--- src/rtl/seg7_scan_ctrl_if.sv ---
// seg7_scan_ctrl_if: digit register file write port
//   wr_en   - write strobe, one digit written per cycle it is high
//   wr_addr - digit index written
//   wr_data - hex value stored at wr_addr
interface seg7_scan_ctrl_if;
    logic       wr_en;
    logic [2:0] wr_addr;
    logic [3:0] wr_data;
    modport master (output wr_en, wr_addr, wr_data);
    modport slave  (input  wr_en, wr_addr, wr_data);
endinterface

--- src/rtl/seg7_scan_ctrl.sv ---
// seg7_scan_ctrl: time-multiplexed scan controller for an 8-digit seven-segment decoder
//   i_clk        - system clock, rising edge
//   i_rst_n      - synchronous active-low reset
//   wr           - digit register file write port (slave side)
//   i_digit_en   - per-digit enable, bit i low blanks digit i
//   i_lz_en      - leading-zero suppression enable
//   o_num        - hex value of the selected digit
//   o_sel        - selected digit index
//   o_blank      - selected digit must be dark
//   o_frame_done - one-cycle pulse after the scan wraps 7 -> 0
module seg7_scan_ctrl #(
    parameter int REFRESH_DIV = 100000,
    parameter int NUM_DIGITS  = 8
) (
    input  logic                  i_clk,
    input  logic                  i_rst_n,
    seg7_scan_ctrl_if.slave       wr,
    input  logic [NUM_DIGITS-1:0] i_digit_en,
    input  logic                  i_lz_en,
    output logic [3:0]            o_num,
    output logic [2:0]            o_sel,
    output logic                  o_blank,
    output logic                  o_frame_done
);
    localparam int CW = (REFRESH_DIV > 1) ? $clog2(REFRESH_DIV) : 1;
    logic [CW-1:0]         r_cnt;
    logic [2:0]            r_sel;
    logic                  r_frame_done;
    logic [3:0]            r_digits [NUM_DIGITS];
    logic                  w_tick;
    logic                  w_acc;
    logic [NUM_DIGITS-1:0] w_zero_up;
    assign w_tick = (r_cnt == CW'(REFRESH_DIV - 1));
    always_ff @(posedge i_clk) begin
        if (!i_rst_n) begin
            r_cnt        <= '0;
            r_sel        <= '0;
            r_frame_done <= 1'b0;
            for (int i = 0; i < NUM_DIGITS; i++) r_digits[i] <= 4'h0;
        end else begin
            r_cnt        <= w_tick ? '0 : r_cnt + 1'b1;
            r_sel        <= w_tick ? r_sel + 3'd1 : r_sel;
            r_frame_done <= w_tick && (r_sel == 3'(NUM_DIGITS - 1));
            if (wr.wr_en) r_digits[wr.wr_addr] <= wr.wr_data;
        end
    end
    // w_zero_up[i]: digit i and every digit above it hold zero
    always_comb begin
        w_acc     = 1'b1;
        w_zero_up = '0;
        for (int i = NUM_DIGITS - 1; i >= 0; i--) begin
            w_acc        = w_acc && (r_digits[i] == 4'h0);
            w_zero_up[i] = w_acc;
        end
    end
    assign o_sel        = r_sel;
    assign o_num        = r_digits[r_sel];
    assign o_frame_done = r_frame_done;
    // digit 0 always shows, so a value of zero still displays "0"
    assign o_blank      = ~i_digit_en[r_sel] | (i_lz_en & (r_sel != 3'd0) & w_zero_up[r_sel]);
endmodule

--- src/flat_wrapper.sv ---
// flat-port wrapper written by rule: the top's interface ports become plain ports
module seg7_scan_ctrl_flat 
#(
    parameter int REFRESH_DIV = 100000,
    parameter int NUM_DIGITS  = 8
)
  (i_clk, i_rst_n, i_digit_en, i_lz_en, o_num, o_sel, o_blank, o_frame_done, wr_wr_en, wr_wr_addr, wr_wr_data);
  seg7_scan_ctrl_if wr_i ();
  input  logic i_clk;
  input  logic i_rst_n;
  input  logic [NUM_DIGITS-1:0] i_digit_en;
  input  logic i_lz_en;
  output logic [3:0] o_num;
  output logic [2:0] o_sel;
  output logic o_blank;
  output logic o_frame_done;
  input wire logic [$bits(wr_i.wr_en)-1:0] wr_wr_en;
  input wire logic [$bits(wr_i.wr_addr)-1:0] wr_wr_addr;
  input wire logic [$bits(wr_i.wr_data)-1:0] wr_wr_data;
  assign wr_i.wr_en = wr_wr_en;
  assign wr_i.wr_addr = wr_wr_addr;
  assign wr_i.wr_data = wr_wr_data;
  seg7_scan_ctrl #(.REFRESH_DIV(REFRESH_DIV), .NUM_DIGITS(NUM_DIGITS)) u_core (.i_clk(i_clk), .i_rst_n(i_rst_n), .wr(wr_i), .i_digit_en(i_digit_en), .i_lz_en(i_lz_en), .o_num(o_num), .o_sel(o_sel), .o_blank(o_blank), .o_frame_done(o_frame_done));
endmodule
--- config.mk ---
export PLATFORM = asap7
export DESIGN_NAME = seg7_scan_ctrl_flat
export DESIGN_NICKNAME = d
export VERILOG_FILES = /design/src/rtl/seg7_scan_ctrl_if.sv /design/src/rtl/seg7_scan_ctrl.sv /design/src/flat_wrapper.sv
export SDC_FILE = /design/constraint.sdc
export NUM_CORES = 1
export LEC_CHECK = 0
export BUFFER_PORTS_ARGS = -buffer_cell BUFx2_ASAP7_75t_R
export CORE_MARGIN = 1
export CORE_UTILIZATION = 40
export CORNER = TC
export CTS_CLUSTER_SIZE = 25
export DETAILED_ROUTE_END_ITERATION = 8
export GPL_ROUTABILITY_DRIVEN = 0
export PLACE_DENSITY_LB_ADDON = 0.12
export REMOVE_ABC_BUFFERS = 1
export SLEW_MARGIN = 15
export SYNTH_ARGS = -nofsm -noshare
export SYNTH_HDL_FRONTEND = slang
export SYNTH_SLANG_ARGS = --single-unit
--- constraint.sdc ---
# times in ps, capacitances in fF
create_clock -name i_clk -period 650 [get_ports i_clk]
set_clock_uncertainty 10 [all_clocks]
set_input_delay 32.5 -clock i_clk [delete_from_list [all_inputs] [get_ports i_clk]]
set_output_delay 32.5 -clock i_clk [all_outputs]
set_load 0.5 [all_outputs]
* After elaboration in Yosys (flattened, before gate mapping)
Memories as Yosys holds them, arrays and structs flattened. A register that Yosys moved wholly into a read port is not among the register bits.
Cells that the tools add are included.
** Storage, ports and cells
- Bits of input ports :: 19
- Memories kept :: 1
- Logic and storage cells :: 46
- Memory bits (writable) :: 32
- Register bits :: 21
- Output and inout port bits :: 9
** Memories
- u_core.r_digits :: words 8, width 4, rd ports 9, clocked after Yosys merged registers in 1, write ports 8, line seg7_scan_ctrl.sv:29 : logic [3:0] r_digits [NUM_DIGITS];
** Operators by class
- Bitwise logic cells :: 5
- $lt $le $gt $ge :: 1
- Add/subtract/negate cells :: 2
- Equality and inequality tests :: 2
- Reductions and logical operators :: 19
- Mux-type cells :: 13
** Operators with widths (number)
- 4-bit logical NOT :: 8
- 17-bit by 1-bit adder with 17-bit output, second input constant :: 1
- 17-bit equality test, second input constant :: 1
- 3-bit 2-to-1 mux :: 3
- 1-bit logical AND :: 8
- 1-bit 2-to-1 mux :: 7
- 1-bit binary-select mux with 3-bit select :: 2
- 3-bit by 4-bit < comparator with 1-bit output, second input constant :: 1
- 4-bit 2-to-1 mux :: 1
- 4-bit OR reduction :: 1
- 3-bit by 1-bit adder with 3-bit output, second input constant :: 1
- 3-bit equality test, second input constant :: 1
- 3-bit nonzero test :: 1
- 1-bit AND :: 2
- 1-bit inverter :: 2
- 2-bit OR reduction :: 1
- 1-bit OR :: 1

* Longest topological paths before layout
Gate-level depths: netlist of run 1.
- Word-level depth :: 12
- Mapped depth :: 6
- Gate-level depth less buffers :: 4

* Worst setup path before layout of run 1
OpenSTA, ideal clock, no wires.
- Kind :: register to register
- Start :: reg u_core.r_cnt[0]
- End :: reg u_core.r_cnt[1]
- Data arrival time :: 275.1 ps
- Required time :: 635.0 ps
- Clock period less this slack :: 290.1 ps
- Path slack :: 359.9 ps
- Library setup time :: 5.0 ps
- Cell stages (with the launch flop) :: 7
- Buffers on the path :: 2
- Cells stage by stage :: DFFHQNx1 > OR5x1 > BUFx3 > OR5x1 > OA21x2 > BUFx6f > AND2x4
** Between the ends
- Longest elaborated chain between the ends :: 2
- Elaborated cells between the ends (all ways) :: 3
- Those cells by class :: add/sub: 1; eq/ne: 1; reduce/logical: 1
** Ends and longest elaborated chain
- start, declared :: line seg7_scan_ctrl.sv:26 : logic [CW-1:0] r_cnt;
- start signal, assigned :: line seg7_scan_ctrl.sv:41 : r_cnt <= w_tick ? '0 : r_cnt + 1'b1;
- parallel branches: the longest is 2 deep, another holds 17-bit by 1-bit adder with 17-bit output
Several ways; the timed one is not identified.
A chain may end at the register's enable or synchronous reset.

==> flow_metrics.env, run 1 <==
export IMPL_outcome="finished clean"
export IMPL_worstRegToRegCells=4
export IMPL_worst_path_largest_cell_delay_ps=130
export IMPL_cts_htree_levels=2
export IMPL_tritoncts_num_buffers=5
export IMPL_grt_pass1_wl_um=1360
export IMPL_ctsLongestPathBuffers=2
export IMPL_final_common_cell="DFFHQNx1"
export IMPL_timing_final_setup_violations=0
export IMPL_antenna_left=0
export IMPL_clk_transition_reported_paths_ps=51
export IMPL_worst_path_dominant_cell_family="flip-flops"
export IMPL_layout_drive_gt1_share_pct=24.1
export IMPL_synth_seq_area_share_pct=38.2
export IMPL_first_global_vias=2801
export IMPL_p_comb_share_pct=10.0
export IMPL_drtPass1Iterations=4
export IMPL_path_buf_inv=2
export IMPL_die_height_um=12.3
export IMPL_gr_usage_all_layers_pct=6.95
export IMPL_num_rows=37
export IMPL_area_delta_synth_final_pct=8.80
export IMPL_cts_tree="done"
export IMPL_synth_xor_area_share_pct=0.750
export IMPL_cellLeakagePower_nw=43.9
export IMPL_n_antenna_cell=0
export IMPL_maxCapViolations=0
export IMPL_synth_comb_area_leader="simple AND/OR/NAND/NOR gates"
export IMPL_synth_compound_gate_area_share_pct=19.3
export IMPL_crit_cells=5
export IMPL_wl_per_cell_um=1.89
export IMPL_sw_frac_of_total_pct=25.1
export IMPL_clock_tree_root_cell="BUFx2"
export IMPL_insertion_delay_ps=59
export IMPL_timing_critical_path_required_ps=608
export IMPL_die_x_um=12.3
export IMPL_numClockSinks=56
export IMPL_fmax_mhz=2580
export IMPL_synth_area_per_cell_um2=0.119
export IMPL_setup_worst_path_end_class="output pin"
export IMPL_vias=3161
export IMPL_synth_seq_cells=56
export IMPL_drtIter0Drc=106
export IMPL_clk_pwr_share_pct=27.5
export IMPL_drcViolationCount=0
export IMPL_worst_pin_slew_ps=172
export IMPL_critical_path_max_fanout=21
export IMPL_r2r_end="u_core.r_cnt[15]$_SDFF_PP0_"
export IMPL_gate_count_post_synth=360
export IMPL_vias_per_cell=6.93
export IMPL_worst_ir_drop_vdd_v=0.00116
export IMPL_hold_start="wr_wr_data[2]"
export IMPL_post_route_min_period_ps=387
export IMPL_mappedNetlistArea_um2=42.7
export IMPL_worstReg2RegStart="u_core.r_cnt[0]$_SDFF_PP0_"
export IMPL_post_cts_resized=0
export IMPL_initial_utilization_pct=41.7
export IMPL_final_setup_worst_slack_ps=263
export IMPL_floorplan_core_area_um2=102
export IMPL_switchingPower_w=0.0000422
export IMPL_grt_overflow_total=0
export IMPL_worstPathCellList="INVx1 > OA211x2 > AO21x1 > OA21x2 > BUFx2"
export IMPL_sequentialPowerShare_pct=62.5
export IMPL_maximum_number_of_pins_on_one_net_before_global_route_repair=47
export IMPL_ys_types=29
export IMPL_yosys_warnings=1
export IMPL_port_buf_inserts=27
export IMPL_arrival_ps=345
export IMPL_worstHoldPathCells=3
export IMPL_synth_simple_gate_area_share_pct=33.2
export IMPL_place_ws_ps=321
export IMPL_slew_headroom_pct=46.3
export IMPL_cpMaxStageDelayCell="DFFHQNx1"
export IMPL_full_die_area_um2=152
export IMPL_timing_setup_tns_ps=0
export IMPL_unrepaired_setup_endpoints_after_global_routing="no"
export IMPL_final_cell_mix="DFFHQNx1, INVx1, AND3x1, AO21x1, BUFx2"
export IMPL_critical_path_class="flop to output pin"
export IMPL_hold_path_class="input port to flop"
export IMPL_critical_path_startpoint_type="flop"
export IMPL_intPower_w=0.000126
export IMPL_place_hpwl_um=628
export IMPL_timing_final_max_slew_violations=0
export IMPL_power_density_cell_area_nw_per_um2=3610
export IMPL_reg2reg_setup_slack_ps=316
export IMPL_cts_setup_buffers=0
export IMPL_final_min_period_over_clock_period_pct=59.6
export IMPL_final_net_count=400
export IMPL_hold_violations=0
export IMPL_holdPathEnd="u_core.r_digits[2][2]$_SDFFCE_PN0P_"
export IMPL_wirelength_um=861
export IMPL_adder_cell_share_of_the_synthesized_area_pct=0.307
export IMPL_top_level_ports=28
[per-stage QoR]
| stage | area (µm²) | std cells | total power [W] | hold WS [ps] | utilization (%) |
|---|---|---|---|---|---|
| after global placement | 45.5 | 444 | 0.000126 | 60.1 | 44.4 |
| final | 46.5 | 456 | 0.000168 | 6.97 | 45.4 |
| after CTS | 46.5 | 456 | 0.000170 | 4.70 | 45.4 |
| after floorplan | 41.4 | 343 | 0.000120 | 24.4 | - |
| after global routing | 46.5 | 456 | 0.000174 | 1.17 | 45.4 |
| after detailed placement | 45.5 | 444 | 0.000126 | 59.1 | 44.4 |
[power by group through the flow]
stage	Sequential (W)	Clock, W	Combinational (W)
after floorplan	0.000110	0	0.0000101
after global placement	0.000110	0	0.0000164
after detailed placement	0.000110	0	0.0000164
after CTS	0.000105	0.0000478	0.0000169
after global routing	0.000105	0.0000507	0.0000176
final	0.000105	0.0000462	0.0000168
[registers in the layout, indices dropped and copies added (netlist names), named ones only]
| name | flops |
|---|---|
| u_core.r_digits | 32 |
| u_core.r_cnt | 17 |
| u_core.o_sel | 3 |
| u_core.o_frame_done | 1 |
[metal layers]
metal	part of all wire [%]	up-vias	GRT usage, %	wire length, µm
M2	48	1700	18.9	410
M4	8.6	21	1.85	74
M1	-	1286	-	-
M5	2.7	0	1.80	23
M3	41	154	11.6	353
M6	0	0	0	0
M7	0	-	0	0
[worst reg2reg max path, delay by kind of cell, from the launching register on]
kind	cells	stage delay [ps]
flops	1	81
compound gates	2	100
simple gates	2	146
[synthesized netlist by cell type]
master | count | area share, %
DFFHQNx1 | 56 | 38
INVx1 | 51 | 5.2
AND3x1 | 47 | 9.6
AO21x1 | 43 | 8.8
NAND2x1 | 30 | 6.1
OA211x2 | 19 | 5.2
OR3x1 | 17 | 3.5
BUFx2 | 15 | 2.6
NOR2x1 | 13 | 2.7
AND4x1 | 10 | 2.4
OR4x1 | 9 | 2.1
OA21x2 | 8 | 1.9
AND2x2 | 6 | 1.2
AND3x2 | 6 | 1.4
OAI21x1 | 5 | 1.4
OR2x2 | 5 | 1.0
AND2x4 | 3 | 1.0
AND5x1 | 3 | 0.82
OR5x1 | 3 | 0.82
AO31x2 | 2 | 1.1
AO22x1 | 1 | 0.31
AO32x1 | 1 | 0.27
BUFx3 | 1 | 0.20
BUFx6f | 1 | 0.34
MAJx2 | 1 | 0.31
NAND3x1 | 1 | 0.38
OA22x2 | 1 | 0.34
XNOR2x2 | 1 | 0.38
XOR2x2 | 1 | 0.38
[how the worst max path moves through the flow]
stage	to	slack, ps	startpoint
floorplan	u_core.r_cnt[11]$_SDFF_PP0_	339	u_core.r_cnt[0]$_SDFF_PP0_
global placement	u_core.r_cnt[11]$_SDFF_PP0_	324	u_core.r_cnt[0]$_SDFF_PP0_
detailed placement	u_core.r_cnt[11]$_SDFF_PP0_	321	u_core.r_cnt[0]$_SDFF_PP0_
CTS	o_num[0]	262	flop
global route	o_num[0]	248	flop
finish	o_num[1]	263	flop
[timing repair]
item | CTS | global route
endpoints found under the setup margin | 0 | 0
hold buffers | 4 | 0
endpoints found under the hold margin | 32 | 0
[kinds of logic after synthesis]
group,after synthesis
compound gates,80
flops,56
xor+xnor,2
simple gates,153
buf+inv,68
fa+ha+maj,1
[final cells by class]
cell class	count	area [µm²]
Clock inverter	1	0.0729
Fill cell	546	56.0
Tap cell	74	2.16
Clock buffer	7	0.598
Multi-Input combinational cell	236	22.9
Sequential cell	56	16.3
Timing Repair Buffer	31	2.26
Inverter	51	2.23
Power figures use the tool's default switching activity.
==> inputs of run 2 (changes only) <==
==> constraint.sdc (replaced) <==
# times in ps, capacitances in fF
create_clock -name i_clk -period 340 [get_ports i_clk]
set_clock_uncertainty 10 [all_clocks]
set_input_delay 17 -clock i_clk [delete_from_list [all_inputs] [get_ports i_clk]]
set_output_delay 17 -clock i_clk [all_outputs]
set_load 0.5 [all_outputs]
==> run 2 against run 1 <==
Net effect: sequential power up 91%; critical path depth up 1; worst hold slack worse by 0.92 ps; sequential share of layout area down 1.2 points; total power up 95%; cell count up 4.4%; die area unchanged; via count up 2.2%; register-to-register slack worse by 270 ps; clock-buffer cell count unchanged; routed wire length up 3.4%.
==> flow_metrics.env, run 2 (synthesized netlist as in run 1, its figures left out) <==
export IMPL_worst_ir_drop_vdd_v=0.00341
export IMPL_worstHoldPathCells=4
export IMPL_ctsLongestPathBuffers=2
export IMPL_drtIter0Drc=81
export IMPL_critical_path_startpoint_type="flop"
export IMPL_hold_violations=0
export IMPL_clock_tree_root_cell="BUFx2"
export IMPL_vias=3230
export IMPL_post_dp_cell_area_um2=46.0
export IMPL_num_rows=37
export IMPL_full_die_area_um2=152
export IMPL_final_common_cell="DFFHQNx1"
export IMPL_first_global_vias=2928
export IMPL_power_density_cell_area_nw_per_um2=6800
export IMPL_layout_drive_gt1_share_pct=28.4
export IMPL_area_delta_synth_final_pct=12.9
export IMPL_place_hpwl_um=640
export IMPL_final_net_count=420
export IMPL_floorplan_core_area_um2=102
export IMPL_die_height_um=12.3
export IMPL_maxCapViolations=0
export IMPL_cts_tree="done"
export IMPL_die_x_um=12.3
export IMPL_unrepaired_setup_endpoints_after_global_routing="no"
export IMPL_outcome="finished clean"
export IMPL_drcViolationCount=0
export IMPL_vias_per_cell=6.79
export IMPL_slew_headroom_pct=67.6
export IMPL_insertion_delay_ps=62
export IMPL_timing_final_setup_violations=0
export IMPL_grt_overflow_total=0
export IMPL_timing_final_max_slew_violations=0
export IMPL_gr_usage_all_layers_pct=7.22
export IMPL_initial_utilization_pct=41.7
export IMPL_worstRegToRegCells=4
export IMPL_cellLeakagePower_nw=47.3
export IMPL_critical_path_max_fanout=21
export IMPL_final_min_period_over_clock_period_pct=95.3
export IMPL_n_antenna_cell=0
export IMPL_fmax_mhz=3090
export IMPL_post_route_min_period_ps=324
export IMPL_wirelength_um=890
export IMPL_grt_pass1_wl_um=1400
export IMPL_tritoncts_num_buffers=5
export IMPL_final_cell_mix="DFFHQNx1, INVx1, AND3x1, BUFx2, AO21x1"
export IMPL_worst_pin_slew_ps=104
export IMPL_antenna_left=0
export IMPL_critical_path_class="flop to output pin"
export IMPL_largest_register_ffs=32
export IMPL_maximum_number_of_pins_on_one_net_before_global_route_repair=26
export IMPL_arrival_ps=297
export IMPL_largest_register="u_core.r_digits"
export IMPL_hold_path_class="input port to flop"
export IMPL_timing_critical_path_required_ps=313
export IMPL_post_route_cell_area_um2=48.3
export IMPL_post_layout_total_power_w=0.000328
export IMPL_wl_per_cell_um=1.87
export IMPL_numClockSinks=56
export IMPL_clk_transition_reported_paths_ps=51
export IMPL_port_buf_inserts=27
export IMPL_setup_worst_path_end_class="output pin"
export IMPL_timing_setup_tns_ps=0
export IMPL_cts_htree_levels=2
export IMPL_reg2reg_setup_slack_ps=42
export IMPL_drtPass1Iterations=4
export IMPL_top_level_ports=28
-- run 2: changes by cell type in the layout (fill, tap and decap cells not counted) --
cell      change
BUFx10        +1
BUFx2        +10
BUFx3        +10
BUFx4f        -2
BUFx6f        +1
DFFHQNx1      -2
DFFHQNx2      +2
-- run 2: area by class of cell --
class / count / area, µm²
sequential: 56 / 16.4
timing repair buffer: 51 / 3.94
clock buffer: 7 / 0.642
inverter: 51 / 2.23
tap: 74 / 2.16
clock inverter: 1 / 0.0729
fill: 574 / 54.2
multi-input combinational: 236 / 22.9
-- run 2: through the flow --
| stage | setup slack (ps) | cells | hold WS, ps | util, % |
|---|---|---|---|---|
| 3_5_place_dp | 41.1 | 449 | 49.4 | 44.9 |
| 2_1_floorplan | 29.2 | 343 | 8.85 | - |
| 3_3_place_gp | 45.3 | 449 | 49.3 | 44.9 |
| 6_report | 15.9 | 476 | 6.05 | 47.1 |
| 4_1_cts | 8.99 | 470 | 3.09 | 46.5 |
| 5_1_grt | 0.476 | 476 | 1.72 | 47.1 |
-- run 2: worst paths after layout --
path	from	to
setup reg to reg	u_core.r_cnt[0]$_SDFF_PP0_	u_core.r_cnt[11]$_SDFF_PP0_
hold / removal	wr_wr_data[0]	u_core.r_digits[2][0]$_SDFFCE_PN0P_
hold reg to reg	u_core.r_cnt[3]$_SDFF_PP0_	u_core.r_cnt[3]$_SDFF_PP0_
setup / recovery	flop	o_num[2]
-- run 2: routing by layer --
layer / up-vias / routed length, µm / global-route usage [%]
M1: 1326 / - / -
M2: 1731 / 416 / 18.8
M3: 149 / 379 / 12.3
M4: 24 / 69 / 1.93
M5: 0 / 24 / 2.49
M6: 0 / 0 / 0
M7: - / 0 / 0
-- run 2: repair_timing --
item                                   4_1_cts  5_1_grt
setup buffers                                0        6
setup endpoints to repair                    5        2
hold buffers                                13        0
endpoints found under the hold margin       35        0
resized for setup                            2        0
pin swaps                                    0        0
-- run 2: power by group --
part,switching (W),internal [W],total (W)
clock,0.0000617,0.0000315,0.0000931
sequential,0.00000332,0.000198,0.000201
combinational,0.0000166,0.0000174,0.0000340
total,0.0000815,0.000246,0.000328
-- run 2: worst max-delay path, cell delays in order, from the launching register on --
cell and delay [ps]:
DFFHQNx1 60, BUFx3 38, INVx1 23, OA211x2 43
AO21x1 24, OA21x2 24, BUFx2 19
==> inputs of run 3 (changes only) <==
--- a/config.mk
+++ b/config.mk
@@ -12,6 +12,7 @@
 export CTS_CLUSTER_SIZE = 25
 export DETAILED_ROUTE_END_ITERATION = 8
 export GPL_ROUTABILITY_DRIVEN = 0
+export MAX_ROUTING_LAYER = M5
 export PLACE_DENSITY_LB_ADDON = 0.12
 export REMOVE_ABC_BUFFERS = 1
 export SLEW_MARGIN = 15
==> run 3 against run 2 <==
Net effect: global-route usage up 2.3 points; die area unchanged; sequential share of layout area rose by 0.52 points; critical path depth decreased by 1; worst setup slack got worse by 2.7 ps; largest cell class unchanged.
==> flow_metrics.env, run 3 (synthesized netlist as in run 1, its figures left out) <==
export IMPL_antenna_left=0
export IMPL_wirelength_um=898
export IMPL_reg2reg_setup_slack_ps=39
export IMPL_setup_worst_path_end_class="output pin"
export IMPL_worst_ir_drop_vdd_v=0.00200
export IMPL_gr_usage_all_layers_pct=9.50
export IMPL_cellLeakagePower_nw=45.6
export IMPL_drcViolationCount=0
export IMPL_hold_path_class="input port to flop"
export IMPL_die_height_um=12.3
export IMPL_fmax_mhz=3060
export IMPL_timing_final_max_slew_violations=0
export IMPL_final_net_count=412
export IMPL_m3WireLength_um=384
export IMPL_worst_pin_slew_ps=107
export IMPL_wl_m4_um=63
export IMPL_vias=3185
export IMPL_m2Wirelength_um=431
export IMPL_drtPass1Iterations=4
export IMPL_worstSetupEndpoint="o_num[3]"
export IMPL_drtIter0Drc=120
export IMPL_area_delta_synth_final_pct=11.2
export IMPL_final_min_period_over_clock_period_pct=96.1
export IMPL_place_hpwl_um=646
export IMPL_timing_critical_path_required_ps=313
export IMPL_hold_violations=0
export IMPL_ctsLongestPathBuffers=2
export IMPL_top_level_ports=28
export IMPL_tritoncts_num_buffers=5
export IMPL_cts_tree="done"
export IMPL_maximum_number_of_pins_on_one_net_before_global_route_repair=26
export IMPL_maxCapViolations=0
export IMPL_clock_tree_root_cell="BUFx2"
export IMPL_timing_setup_tns_ps=0
export IMPL_numClockSinks=56
export IMPL_worstRegToRegCells=4
export IMPL_hold_start="wr_wr_data[2]"
export IMPL_outcome="finished clean"
export IMPL_num_rows=37
export IMPL_final_common_cell="DFFHQNx1"
export IMPL_worstReg2RegStart="u_core.r_cnt[0]$_SDFF_PP0_"
export IMPL_vias_per_cell=6.81
export IMPL_post_route_min_period_ps=327
export IMPL_largest_register="u_core.r_digits"
export IMPL_slew_headroom_pct=66.5
export IMPL_r2r_end="u_core.r_cnt[11]$_SDFF_PP0_"
export IMPL_n_antenna_cell=0
export IMPL_initial_utilization_pct=41.7
export IMPL_critical_path_class="flop to output pin"
export IMPL_grt_pass1_wl_um=1430
export IMPL_grt_overflow_total=0
export IMPL_final_core_density_pct=46.4
export IMPL_timing_final_setup_violations=0
export IMPL_port_buf_inserts=27
export IMPL_die_x_um=12.3
export IMPL_critical_path_startpoint_type="flop"
export IMPL_clk_transition_reported_paths_ps=56
export IMPL_worst_hold_slack_ps=6.33
export IMPL_floorplan_core_area_um2=102
export IMPL_power_density_cell_area_nw_per_um2=6920
export IMPL_first_global_vias=2930
export IMPL_final_cell_mix="DFFHQNx1, INVx1, AND3x1, BUFx2, AO21x1"
export IMPL_wl_per_cell_um=1.92
export IMPL_cts_htree_levels=2
export IMPL_largest_register_ffs=32
export IMPL_critical_path_max_fanout=13
export IMPL_unrepaired_setup_endpoints_after_global_routing="no"
export IMPL_layout_drive_gt1_share_pct=26.9
export IMPL_insertion_delay_ps=61
export IMPL_full_die_area_um2=152
export IMPL_arrival_ps=300
-- run 3: cell count changes in the layout (fill, tap and decap cells not counted) --
cell    previous run  this run
BUFx6f             1         0
BUFx3             10         5
BUFx2             46        44
-- run 3: worst max-delay path: stages (launching register included) --
cell and delay [ps]:
DFFHQNx2 96, BUFx3 41, OA211x2 35, AO21x1 23, OA21x2 24, BUFx2 19
-- run 3: per-layer routing --
layer	vias up	global-route usage (%)	share of wire (%)
M1	1310	-	-
M2	1703	19.7	48
M3	146	12.6	43
M4	26	1.75	7.0
M5	0	1.75	2.1
M6	0	-	0
M7	-	-	0
-- run 3: per-stage QoR --
stage          cell area [µm²]  cells  power [W]  worst slack, ps
3_3_place_gp              46.0    449   0.000242             45.3
6_report                  47.5    468   0.000329             13.1
5_1_grt                   47.5    468   0.000338             1.64
4_1_cts                   47.5    468   0.000331             11.6
2_1_floorplan             41.4    343   0.000229             29.2
3_5_place_dp              46.0    449   0.000242             40.2
-- run 3: what timing repair did --
item | CTS | global route
endpoints found under the setup margin | 5 | 0
gates resized for setup | 2 | 0
setup buffers | 0 | 0
hold buffers | 11 | 0
endpoints found under the hold margin | 35 | 0
-- run 3: cell type report --
type	count	area (µm²)
Clock buffer	7	0.642
Clock inverter	1	0.0729
Fill cell	553	55.0
Inverter	51	2.23
Multi-Input combinational cell	236	22.9
Sequential cell	56	16.4
Tap cell	74	2.16
Timing Repair Buffer	43	3.21
-- run 3: worst min path at each step --
| stage | depth (start not counted) | endpoint |
|---|---|---|
| after floorplan | 1 | flop |
| after global placement | 2 | u_core.r_digits[5][1]$_SDFFCE_PN0P_ |
| after detailed placement | 2 | u_core.r_digits[6][1]$_SDFFCE_PN0P_ |
| after CTS | 4 | u_core.r_digits[3][0]$_SDFFCE_PN0P_ |
| after global routing | 4 | u_core.r_digits[3][3]$_SDFFCE_PN0P_ |
| final | 4 | u_core.r_digits[3][2]$_SDFFCE_PN0P_ |
-- run 3: power breakdown --
group	leakage (nW)	total [W]	switching [W]	internal [W]
clock	0.793	0.0000940	0.0000625	0.0000316
sequential	12.4	0.000201	0.00000327	0.000198
combinational	32.3	0.0000340	0.0000167	0.0000173
